### src/rtl/exec_sequencer_pkg.sv
// exec_sequencer_pkg: shared opcodes, sequencer state encoding and opcode helper.
// Ports: none (package). Used by exec_sequencer and exec_sequencer_pc_unit.
// Instruction word layout: [23:16] opcode, [15:8] operand/target, [7:0] operand.
package exec_sequencer_pkg;
    localparam logic [7:0] OP_NOP = 8'h00;
    localparam logic [7:0] OP_LDR = 8'h01;
    localparam logic [7:0] OP_ADD = 8'h02;
    localparam logic [7:0] OP_SUB = 8'h03;
    localparam logic [7:0] OP_INC = 8'h04;
    localparam logic [7:0] OP_DEC = 8'h05;
    localparam logic [7:0] OP_JMP = 8'h10;
    localparam logic [7:0] OP_JZ  = 8'h11;
    localparam logic [7:0] OP_HLT = 8'h1F;

    typedef enum logic [1:0] {
        SEQ_IDLE  = 2'd0,
        SEQ_FETCH = 2'd1,
        SEQ_EXEC  = 2'd2,
        SEQ_HALT  = 2'd3
    } seq_state_t;

    function automatic logic [7:0] opcode(input logic [23:0] word);
        return word[23:16];
    endfunction
endpackage

### src/rtl/exec_sequencer_pc_unit.sv
// exec_sequencer_pc_unit: program counter register with load, increment and hold.
// Ports: clk, rst (sync, active-high) | inc: pc+1 wrapping modulo 2^PC_W |
//        load: pc <= target (wins over inc) | target: jump address | pc: current value.
module exec_sequencer_pc_unit
    import exec_sequencer_pkg::*;
#(
    parameter int unsigned     PC_W     = 8,
    parameter logic [PC_W-1:0] RESET_PC = '0
) (
    input  logic            clk,
    input  logic            rst,
    input  logic            inc,
    input  logic            load,
    input  logic [PC_W-1:0] target,
    output logic [PC_W-1:0] pc
);
    always_ff @(posedge clk) begin
        if (rst)
            pc <= RESET_PC;
        else if (load)
            pc <= target;
        else if (inc)
            pc <= pc + 1'b1;
    end
endmodule

### src/rtl/exec_sequencer.sv
// exec_sequencer: fetch/execute control unit owning the PC, IR, zero flag and halt state.
// Ports: clk, rst (sync, active-high), run (level run/stop) |
//        rom_req/rom_addr/rom_ack/rom_rdata: instruction fetch handshake |
//        ir: instruction register to decoder | gpr_we_in/gpr_we_out: write enable gated to EXEC |
//        flag_update/alu_zero: zero flag source | pc, exec_valid, halted, z_flag: status.
// Optional: define EXEC_SINGLE_STEP_EN to add input step, which runs one instruction from IDLE.
module exec_sequencer
    import exec_sequencer_pkg::*;
#(
    parameter int unsigned     PC_W     = 8,
    parameter logic [PC_W-1:0] RESET_PC = '0
) (
    input  logic            clk,
    input  logic            rst,
    input  logic            run,
`ifdef EXEC_SINGLE_STEP_EN
    input  logic            step,
`endif
    output logic            rom_req,
    output logic [PC_W-1:0] rom_addr,
    input  logic            rom_ack,
    input  logic [23:0]     rom_rdata,
    output logic [23:0]     ir,
    input  logic            gpr_we_in,
    output logic            gpr_we_out,
    input  logic            flag_update,
    input  logic            alu_zero,
    output logic [PC_W-1:0] pc,
    output logic            exec_valid,
    output logic            halted,
    output logic            z_flag
);
    seq_state_t state;
    logic       go;
    logic       in_exec;
    logic [7:0] op;

    // A step while run=0 takes the same IDLE->FETCH->EXEC->IDLE path as a run
    // that drops during the fetch; when run=1 the step is redundant.
`ifdef EXEC_SINGLE_STEP_EN
    assign go = run | step;
`else
    assign go = run;
`endif

    assign op         = opcode(ir);
    assign in_exec    = state == SEQ_EXEC;
    assign rom_addr   = pc;
    assign gpr_we_out = gpr_we_in & in_exec;

    // JZ tests the flag as it stood before this EXEC cycle's update.
    exec_sequencer_pc_unit #(.PC_W(PC_W), .RESET_PC(RESET_PC)) u_pc (
        .clk    (clk),
        .rst    (rst),
        .inc    (in_exec && op != OP_HLT),
        .load   (in_exec && (op == OP_JMP || (op == OP_JZ && z_flag))),
        .target (ir[8 +: PC_W]),
        .pc     (pc)
    );

    always_ff @(posedge clk) begin
        if (rst) begin
            state      <= SEQ_IDLE;
            ir         <= '0;
            rom_req    <= 1'b0;
            exec_valid <= 1'b0;
            halted     <= 1'b0;
            z_flag     <= 1'b0;
        end else begin
            case (state)
                SEQ_IDLE: if (go) begin
                    state   <= SEQ_FETCH;
                    rom_req <= 1'b1;
                end
                SEQ_FETCH: if (rom_ack) begin
                    ir         <= rom_rdata;
                    state      <= SEQ_EXEC;
                    rom_req    <= 1'b0;
                    exec_valid <= 1'b1;
                end
                SEQ_EXEC: begin
                    exec_valid <= 1'b0;
                    if (flag_update)
                        z_flag <= alu_zero;
                    if (op == OP_HLT) begin
                        halted <= 1'b1;
                        state  <= SEQ_HALT;
                    end else begin
                        state   <= run ? SEQ_FETCH : SEQ_IDLE;
                        rom_req <= run;
                    end
                end
                default: state <= SEQ_HALT;
            endcase
        end
    end
endmodule
### config.mk
export PLATFORM = asap7
export DESIGN_NAME = exec_sequencer
export DESIGN_NICKNAME = d
export VERILOG_FILES = /design/src/rtl/exec_sequencer_pkg.sv /design/src/rtl/exec_sequencer_pc_unit.sv /design/src/rtl/exec_sequencer.sv
export SDC_FILE = /design/constraint.sdc
export NUM_CORES = 1
export LEC_CHECK = 0
export ABC_AREA = 1
export BUFFER_PORTS_ARGS = -buffer_cell BUFx2_ASAP7_75t_R
export CAP_MARGIN = 0
export CORE_UTILIZATION = 45
export CORNER = WC
export CTS_CLUSTER_SIZE = 10
export DETAILED_ROUTE_END_ITERATION = 7
export PLACE_DENSITY = 0.75
export SETUP_SLACK_MARGIN = 15.0
export SYNTH_ARGS = -nofsm -noshare
export SYNTH_HDL_FRONTEND = slang
export SYNTH_SLANG_ARGS = --single-unit
### constraint.sdc
# times in ps, capacitances in fF
create_clock -name clk -period 365 [get_ports clk]
set_clock_uncertainty 15 [all_clocks]
set_input_delay 73 -clock clk [delete_from_list [all_inputs] [get_ports clk]]
set_output_delay 73 -clock clk [all_outputs]
set_load 0.5 [all_outputs]
======== After elaboration in Yosys (flattened, before gate mapping) ========
Cells that the tools add are included.
storage, ports and cells
  register bits after elaboration ......... 38
cells by class
  $add $sub $neg .......................... 1
  equality and inequality tests ........... 9
  bitwise operators ....................... 1
  reductions and logical operators ........ 14
  mux-type cells .......................... 13
operator list
  operator               number
  $eq A8 B5 Y1 const B   3
  $mux W8                2
  $reduce_and A2 Y1      5
  $add A8 B1 Y8 const B  1
  $ne A8 B5 Y1 const B   1
  $mux W2                3
  $ne A2 B2 Y1 const B   3
  $pmux W2 S3            1
  $mux W1                5
  $reduce_and A4 Y1      1
  $reduce_bool A2 Y1     2
  $logic_and A1 B1 Y1    3
  $pmux W1 S3            1
  $reduce_bool A3 Y1     1
  $eq A2 B1 Y1 const B   1
  $eq A2 B2 Y1 const B   1
  $logic_not A2 Y1       1
  $pmux W1 S2            1
  $and A1 B1 Y1          1
  $logic_or A1 B1 Y1     1

======== Depth between registers and ports, before layout ========
Gate-level depths: netlist of the first run.
  depth in word-level cells ............... 5
  mapped depth ............................ 8
  mapped depth without buffers ............ 8

======== Modules after synthesis ========
Synthesis of the first run repeated with hierarchy kept, for this count alone.
unflattened totals
  cell total of the unflattened synthesis .. 233
  area total of the unflattened synthesis .. 29.787 um^2
by module, submodules not included
  module                  cells each  area each (um^2)  times used  seq. area each (um^2)
  exec_sequencer          165         21.141            1           8.748
  exec_sequencer_pc_unit  68          8.646             1           2.333

======== Least setup slack after synthesis of the first run ========
No wires, ideal clock.
  kind .................................... register -> register
  start ................................... register state[1]
  end ..................................... register u_pc.pc[1]
  clock period less this slack ............ 392.6 ps
  data required time ...................... 321.0 ps
  arrival ................................. 348.6 ps
  buffers on the path ..................... 0
  cell stages (with the launch flop) ...... 9
  path slack .............................. -27.6 ps
  cell sequence ........................... DFFHQNx1 > INVx2 > NAND2x1 > INVx3 > OAI21x1 > INVx5 > OA21x2 > NOR2x2 > NOR2x2
on the way
  cells in the longest elaborated chain, start to end .. 3
  elaborated cells on any way between the ends .. 5
  those cells by class .................... eq/ne (1); mux (1); reduce/logical (3)
RTL lines
  item                                           RTL line                                    source
  start: declaration                             exec_sequencer.sv:33                        seq_state_t state;
  start signal: assignment                       exec_sequencer.sv:89                        state <= run ? SEQ_FETCH : SEQ_IDLE;
  $eq A2 B2 Y1 *                                 exec_sequencer.sv:47                        assign in_exec = state == SEQ_EXEC;
  $logic_and A1 B1 Y1, on equally long branches  exec_sequencer.sv:56, exec_sequencer.sv:55
  $mux W8 or $reduce_bool A2 Y1 (tied branches)  --
  end signal: assignment                         exec_sequencer_pc_unit.sv:21                pc <= target;
  end signal: assignment                         exec_sequencer_pc_unit.sv:23                pc <= pc + 1'b1;
  end: declaration                               exec_sequencer_pc_unit.sv:15                output logic [PC_W-1:0] pc
Mark *: on every way between the ends. The rest lies on a longest branch, timed or not.
A chain may end at the register's enable or synchronous reset.

======== Worst setup path after layout of the first run ========
  start ................................... register state[1]
  end ..................................... output gpr_we_out
on the way
  cells in the longest elaborated chain, start to end .. 2
RTL lines
  item              RTL line              source
  $eq A2 B2 Y1      exec_sequencer.sv:47
  $and A1 B1 Y1     exec_sequencer.sv:49  assign gpr_we_out = gpr_we_in & in_exec;
  end: declaration  exec_sequencer.sv:25  output logic gpr_we_out,
Every way passes these cells.

==> results of run 1 <==
==> area by class of cell <==
cell class,instances,area share
Clock buffer,8,0.0186
Inverter,45,0.0559
Multi-Input combinational cell,138,0.366
Sequential cell,38,0.272
Tap cell,58,0.0416
Timing Repair Buffer,124,0.246
==> cell usage after synthesis <==
cell type,instances
AND2x2,2
AND3x1,5
AO21x1,7
AOI211x1,1
AOI21x1,17
BUFx2,16
BUFx6f,2
BUFx8,1
DFFHQNx1,38
INVx1,39
INVx2,2
INVx3,2
INVx4,1
INVx5,1
NAND2x1,17
NAND2x2,1
NAND3x1,3
NOR2x1,15
NOR2x2,3
NOR3x1,2
OA211x2,1
OA21x2,49
OAI21x1,9
OR2x4,1
OR3x1,2
XOR2x2,3
==> logic make-up (layout without fill, tap and decap cells) <==
kind of cell    count (synthesis)  in the layout  share of synthesized area
simple gates                   51             51                      0.173
compound gates                 84             84                      0.304
flops                          38             38                      0.377
xor+xnor                        3              3                     0.0164
buf+inv                        64            177                      0.129
==> power breakdown <==
group	internal [uW]	switching [uW]	total, uW
Combinational	28.0	21.5	50.0
Clock	25.8	31.0	56.9
Sequential	104	3.31	107
Total	158	55.8	214
==> layer usage <==
metal,global-route usage,wire length (microns)
M2,0.145,218
M3,0.154,297
M4,0.0365,60
M5,0.0435,46
M6,0,0
M7,0,0
==> timing repair <==
item                                    4_1_cts  5_1_grt
hold buffers                                  0       10
endpoints found under the hold margin         0       10
endpoints found under the setup margin       37       39
pin swaps                                     0        3
cloned                                        2        1
setup buffers                                 9        6
resized for setup                            16       14
==> flip-flops by register name, summed over array words and instances (netlist names) <==
register    count
ir             24
u_pc.pc         8
state           2
halted          1
z_flag          1
exec_valid      1
rom_req         1
==> critical path, cell delays in order (launching register included) <==
cell	delay, ps
DFFHQNx1	96
INVx2	22
BUFx6f	28
AND3x1	34
BUFx3	25
==> final timing paths <==
| check | slack (ps) | to | start | cells past startpoint |
|---|---|---|---|---|
| min | 6 | ir[19]$_SDFFE_PP0P_ | rom_rdata[19] | 2 |
| max | -6 | gpr_we_out | state[1]$_SDFFE_PP0P_ | 4 |
| max reg2reg | 5 | u_pc.pc[5]$_SDFFE_PP0P_ | state[1]$_SDFFE_PP0P_ | 9 |
| min reg2reg | 67 | halted$_SDFFE_PP0P_ | halted$_SDFFE_PP0P_ | 1 |
==> through the flow <==
| step | TNS [ps] | hold slack (ps) |
|---|---|---|
| global route | -54.1 | 0.462 |
| global placement | 0 | 64.4 |
| finish | -6.39 | 5.74 |
| CTS | -10.7 | 4.01 |
| detailed placement | 0 | 68.6 |
| floorplan | -20.4 | 61.8 |
==> cell usage in the layout, fill, tap and decap left out <==
| master | synthesis | final |
|---|---|---|
| AND2x2 | 2 | 2 |
| AND3x1 | 5 | 4 |
| AND3x4 | 0 | 1 |
| AO21x1 | 7 | 7 |
| AOI211x1 | 1 | 1 |
| AOI21x1 | 17 | 17 |
| BUFx10 | 0 | 1 |
| BUFx2 | 16 | 108 |
| BUFx3 | 0 | 10 |
| BUFx4f | 0 | 3 |
| BUFx6f | 2 | 10 |
| DFFHQNx1 | 38 | 38 |
| INVx1 | 39 | 32 |
| INVx2 | 2 | 8 |
| INVx3 | 2 | 3 |
| INVx4 | 1 | 1 |
| INVx5 | 1 | 1 |
| NAND2x1 | 17 | 16 |
| NAND2x2 | 1 | 2 |
| NAND3x1 | 3 | 3 |
| NOR2x1 | 15 | 15 |
| NOR2x2 | 3 | 3 |
| NOR3x1 | 2 | 1 |
| NOR3x2 | 0 | 1 |
| OA211x2 | 1 | 1 |
| OA21x2 | 49 | 49 |
| OAI21x1 | 9 | 9 |
| OR2x6 | 0 | 1 |
| OR3x1 | 2 | 2 |
| XOR2x2 | 3 | 3 |
==> flow_metrics.tcl, run 1 <==
set metrics [dict create \
    synth_cells 240 \
    ys_types 26 \
    min_period_over_period 1.02 \
    seq_area_sq_um 11.1 \
    crit_fanout 3 \
    drive_gt1_frac 0.589 \
    slew_headroom 0.727 \
    via_per_inst 5.87 \
    drc_errors 0 \
    overflow 0 \
    cts_made_buffers 5 \
    critical_path_class "flop to primary output" \
    globalRouteTotalUtil 0.0773 \
    dp_hpwl_microns 471 \
    place.gp.congestion 0.533 \
    stdcell_count 411 \
    grt_max_degree 21 \
    die_w_microns 10.1 \
    multi_input_area_sq_um 14.9 \
    diodes 0 \
    first_pass_iters 3 \
    area_growth_pct 38.5 \
    drtAntennaViolNets 0 \
    clk_path_buf_depth 2 \
    violations "negative setup slack" \
    crit_arrival_ps 283 \
    peakVddDrop_uv 1390 \
    status "complete, but fails checks" \
    nNetsFinal 383 \
    cp.required_ps 277 \
    place_ws_ps 2.45 \
    core-area_sq_um 63.0 \
    cts_tree "built" \
    setup_viol 1 \
    synthesis.nets 271 \
    avgSynthCellArea_sq_um 0.122 \
    yosys.area.top_type_share 0.377 \
    worst_slack_ps -6.39 \
    finish.instance_area_sq_um 40.7 \
    synthTopCellsByArea "DFFHQNx1 (38%), OA21x2 (17%), AOI21x1 (6.7%)" \
    maxSlewViolCount 0 \
    dp.cells 375 \
    grt_pass1_wl_microns 994 \
    maxCapViolCount 0 \
    yosysWarnings 1 \
    drt_iter0_drc 48 \
    end_kind "primary output" \
    clk_pin_slew_ps 54 \
    ys_ff_latch 38 \
    power.leakage_uw 0.608 \
    finalWirelength_microns 623 \
    vias 2411 \
    htree_levels 2 \
    power_density_nw_per_um2 5270 \
    place_area_sq_um 37.0 \
    cts-root-buf "BUFx2" \
    synth_top_area_cell "DFFHQNx1" \
    start_util 0.466 \
    clock_sinks 38 \
    hold_class "input pin to flop" \
    final_hold_viol_count 0 \
    utilization 0.646 \
    clkLatencyLatePin_ps 79 \
    fmax_mhz 2690 \
    finalCriticalPeriod_ps 371 \
    grt_pass1_vias 2379 \
    die_y_microns 10.1 \
    rsz0062_at_grt "true" \
    syn_area_sq_um 29.4 \
    total_power_uw 214 \
    worstMarginPinSlew_ps 87.5 \
    io_buffer_count 75 \
    fp-row-count 29 \
    n_fill_cell 361 \
    worst_setup_path_start_kind "flop" \
    ys_seq_area_frac 0.377 \
    dieArea_sq_um 102 \
    wire_per_inst_microns 1.52 \
    io_pins 76 \
]
No activity file was read; power rests on OpenSTA's default activity.
==> run 2, diff against run 1 <==
--- a/config.mk
+++ b/config.mk
@@ -12,7 +12,7 @@
 export CORNER = WC
 export CTS_CLUSTER_SIZE = 10
 export DETAILED_ROUTE_END_ITERATION = 7
-export PLACE_DENSITY = 0.75
+export PLACE_DENSITY = 0.73
 export SETUP_SLACK_MARGIN = 15.0
 export SYNTH_ARGS = -nofsm -noshare
 export SYNTH_HDL_FRONTEND = slang
==> constraint.sdc (replaced) <==
# times in ps, capacitances in fF
create_clock -name clk -period 390 [get_ports clk]
set_clock_uncertainty 15 [all_clocks]
set_input_delay 78 -clock clk [delete_from_list [all_inputs] [get_ports clk]]
set_output_delay 78 -clock clk [all_outputs]
set_load 0.5 [all_outputs]
==> run 2 against run 1 <==
Compared with the run above:
- the run now ends clean
- global-route usage decreased by 0.25 points
- worst hold slack improved by 6.0 ps
- combinational power decreased by 18%
- final cell count decreased by 5.8%
- sequential share of layout area increased by 1.8 points
- routed wire length decreased by 5.9%
- worst setup slack improved by 19 ps
- largest power group unchanged
- highest routed layer unchanged
==> flow_metrics.tcl, run 2 (synthesized netlist as in run 1, its figures left out) <==
set metrics [dict create \
    status "finished clean" \
    finalWirelength_microns 586 \
    grt_pass1_vias 2298 \
    rsz0062_at_grt "true" \
    vias 2228 \
    final_hold_viol_count 0 \
    die_y_microns 10.1 \
    worst_slack_ps 13.1 \
    grt_pass1_wl_microns 967 \
    fp-row-count 29 \
    reg2reg_depth 9 \
    critical_path_class "flop to primary output" \
    io_buffer_count 75 \
    dieArea_sq_um 102 \
    worst_setup_path_start_kind "flop" \
    nNetsFinal 359 \
    crit_fanout 2 \
    min_period_over_period 0.966 \
    clkLatencyLatePin_ps 78 \
    cp.required_ps 297 \
    end_kind "primary output" \
    hold_class "input pin to flop" \
    io_pins 76 \
    power.leakage_uw 0.544 \
    cts_made_buffers 5 \
    cts-root-buf "BUFx2" \
    setup_viol 0 \
    place_ws_ps 17.2 \
    largest_reg_flops 24 \
    hold_depth 2 \
    seq_area_sq_um 11.1 \
    n_fill_cell 364 \
    core-area_sq_um 63.0 \
    globalRouteTotalUtil 0.0747 \
    fmax_mhz 2650 \
    power_density_nw_per_um2 5110 \
    multi_input_area_sq_um 14.7 \
    top_register "ir" \
    overflow 0 \
    dp_hpwl_microns 460 \
    maxSlewViolCount 0 \
    clock_sinks 38 \
    clk_pin_slew_ps 55 \
    reg_top3 "ir x24, u_pc.pc x8, state x2" \
    htree_levels 2 \
    place.gp.congestion 0.543 \
    first_pass_iters 3 \
    drive_gt1_frac 0.538 \
    maxCapViolCount 0 \
    slew_headroom 0.718 \
    die_w_microns 10.1 \
    layout_common_cells "BUFx2 (93), OA21x2 (49), INVx1 (39)" \
    utilization 0.605 \
    wire_per_inst_microns 1.51 \
    cts_tree "built" \
    drtAntennaViolNets 0 \
    area_growth_pct 29.8 \
    finalCriticalPeriod_ps 377 \
    diodes 0 \
    clk_path_buf_depth 2 \
    drc_errors 0 \
    worstMarginPinSlew_ps 90.2 \
    drt_iter0_drc 3 \
    peakVddDrop_uv 1550 \
    via_per_inst 5.76 \
    grt_max_degree 23 \
    crit_arrival_ps 284 \
    mostFrequentLayoutCell "BUFx2" \
    start_util 0.466 \
]
==> run 2: cell types whose count changed in the layout (fill, tap and decap cells not counted), moves of 2 or more <==
cell / previous run / this run
INVx2: 8 / 2
BUFx2: 108 / 93
INVx1: 32 / 39
BUFx3: 10 / 8
BUFx6f: 10 / 4
==> run 2: timing repair <==
item | 4_1_cts | 5_1_grt
setup buffers | 7 | 2
hold buffers | 0 | 0
cloned | 0 | 1
resized for setup | 3 | 7
setup endpoints to repair | 2 | 31
pin swaps | 1 | 2
==> run 2: worst max-delay path: stages, from the launching register on <==
cell and delay [ps]:
DFFHQNx1 98, INVx2 22, BUFx6f 27, AND3x1 34
BUFx3 25
==> run 2: report_power, final <==
part	switching, uW	leakage, uW	internal [uW]
logic	18.5	0.432	22.2
clock network	29.1	0.0118	24.2
registers	3.25	0.100	97.3
total	50.8	0.544	144
==> run 2: final timing paths <==
kind | from | to | slack [ps]
setup / recovery | state[1]$_SDFFE_PP0P_ | gpr_we_out | 13
hold / removal | rom_rdata[12] | ir[12]$_SDFFE_PP0P_ | 12
setup reg to reg | state[1]$_SDFFE_PP0P_ | u_pc.pc[5]$_SDFFE_PP0P_ | 14
hold reg to reg | halted$_SDFFE_PP0P_ | halted$_SDFFE_PP0P_ | 66
==> run 2: per-stage QoR <==
stage | hold WS, ps | instance area, sq um | setup TNS (ps) | total power (uW) | std cells
detailed placement | 68.3 | 36.3 | 0 | 144 | 369
global route | 1.16 | 38.1 | -0.642 | 202 | 387
floorplan | 61.8 | 29.4 | 0 | 131 | 240
finish | 11.8 | 38.1 | 0 | 195 | 387
global placement | 64.3 | 36.3 | 0 | 144 | 369
CTS | 8.93 | 37.7 | 0 | 195 | 384
==> run 2: routing by layer <==
metal / GRT usage / routed length (microns) / vias to the layer above
M7: 0 / 0 / -
M6: 0 / 0 / 0
M1: - / - / 928
M5: 0.0338 / 40 / 0
M3: 0.148 / 270 / 110
M4: 0.0377 / 58 / 45
M2: 0.147 / 217 / 1145
==> run 2: layout make-up <==
type | instances | share of cell area
Multi-Input combinational cell | 138 | 0.386
Sequential cell | 38 | 0.291
Timing Repair Buffer | 100 | 0.203
Clock buffer | 8 | 0.0199
Inverter | 45 | 0.0566
Tap cell | 58 | 0.0443
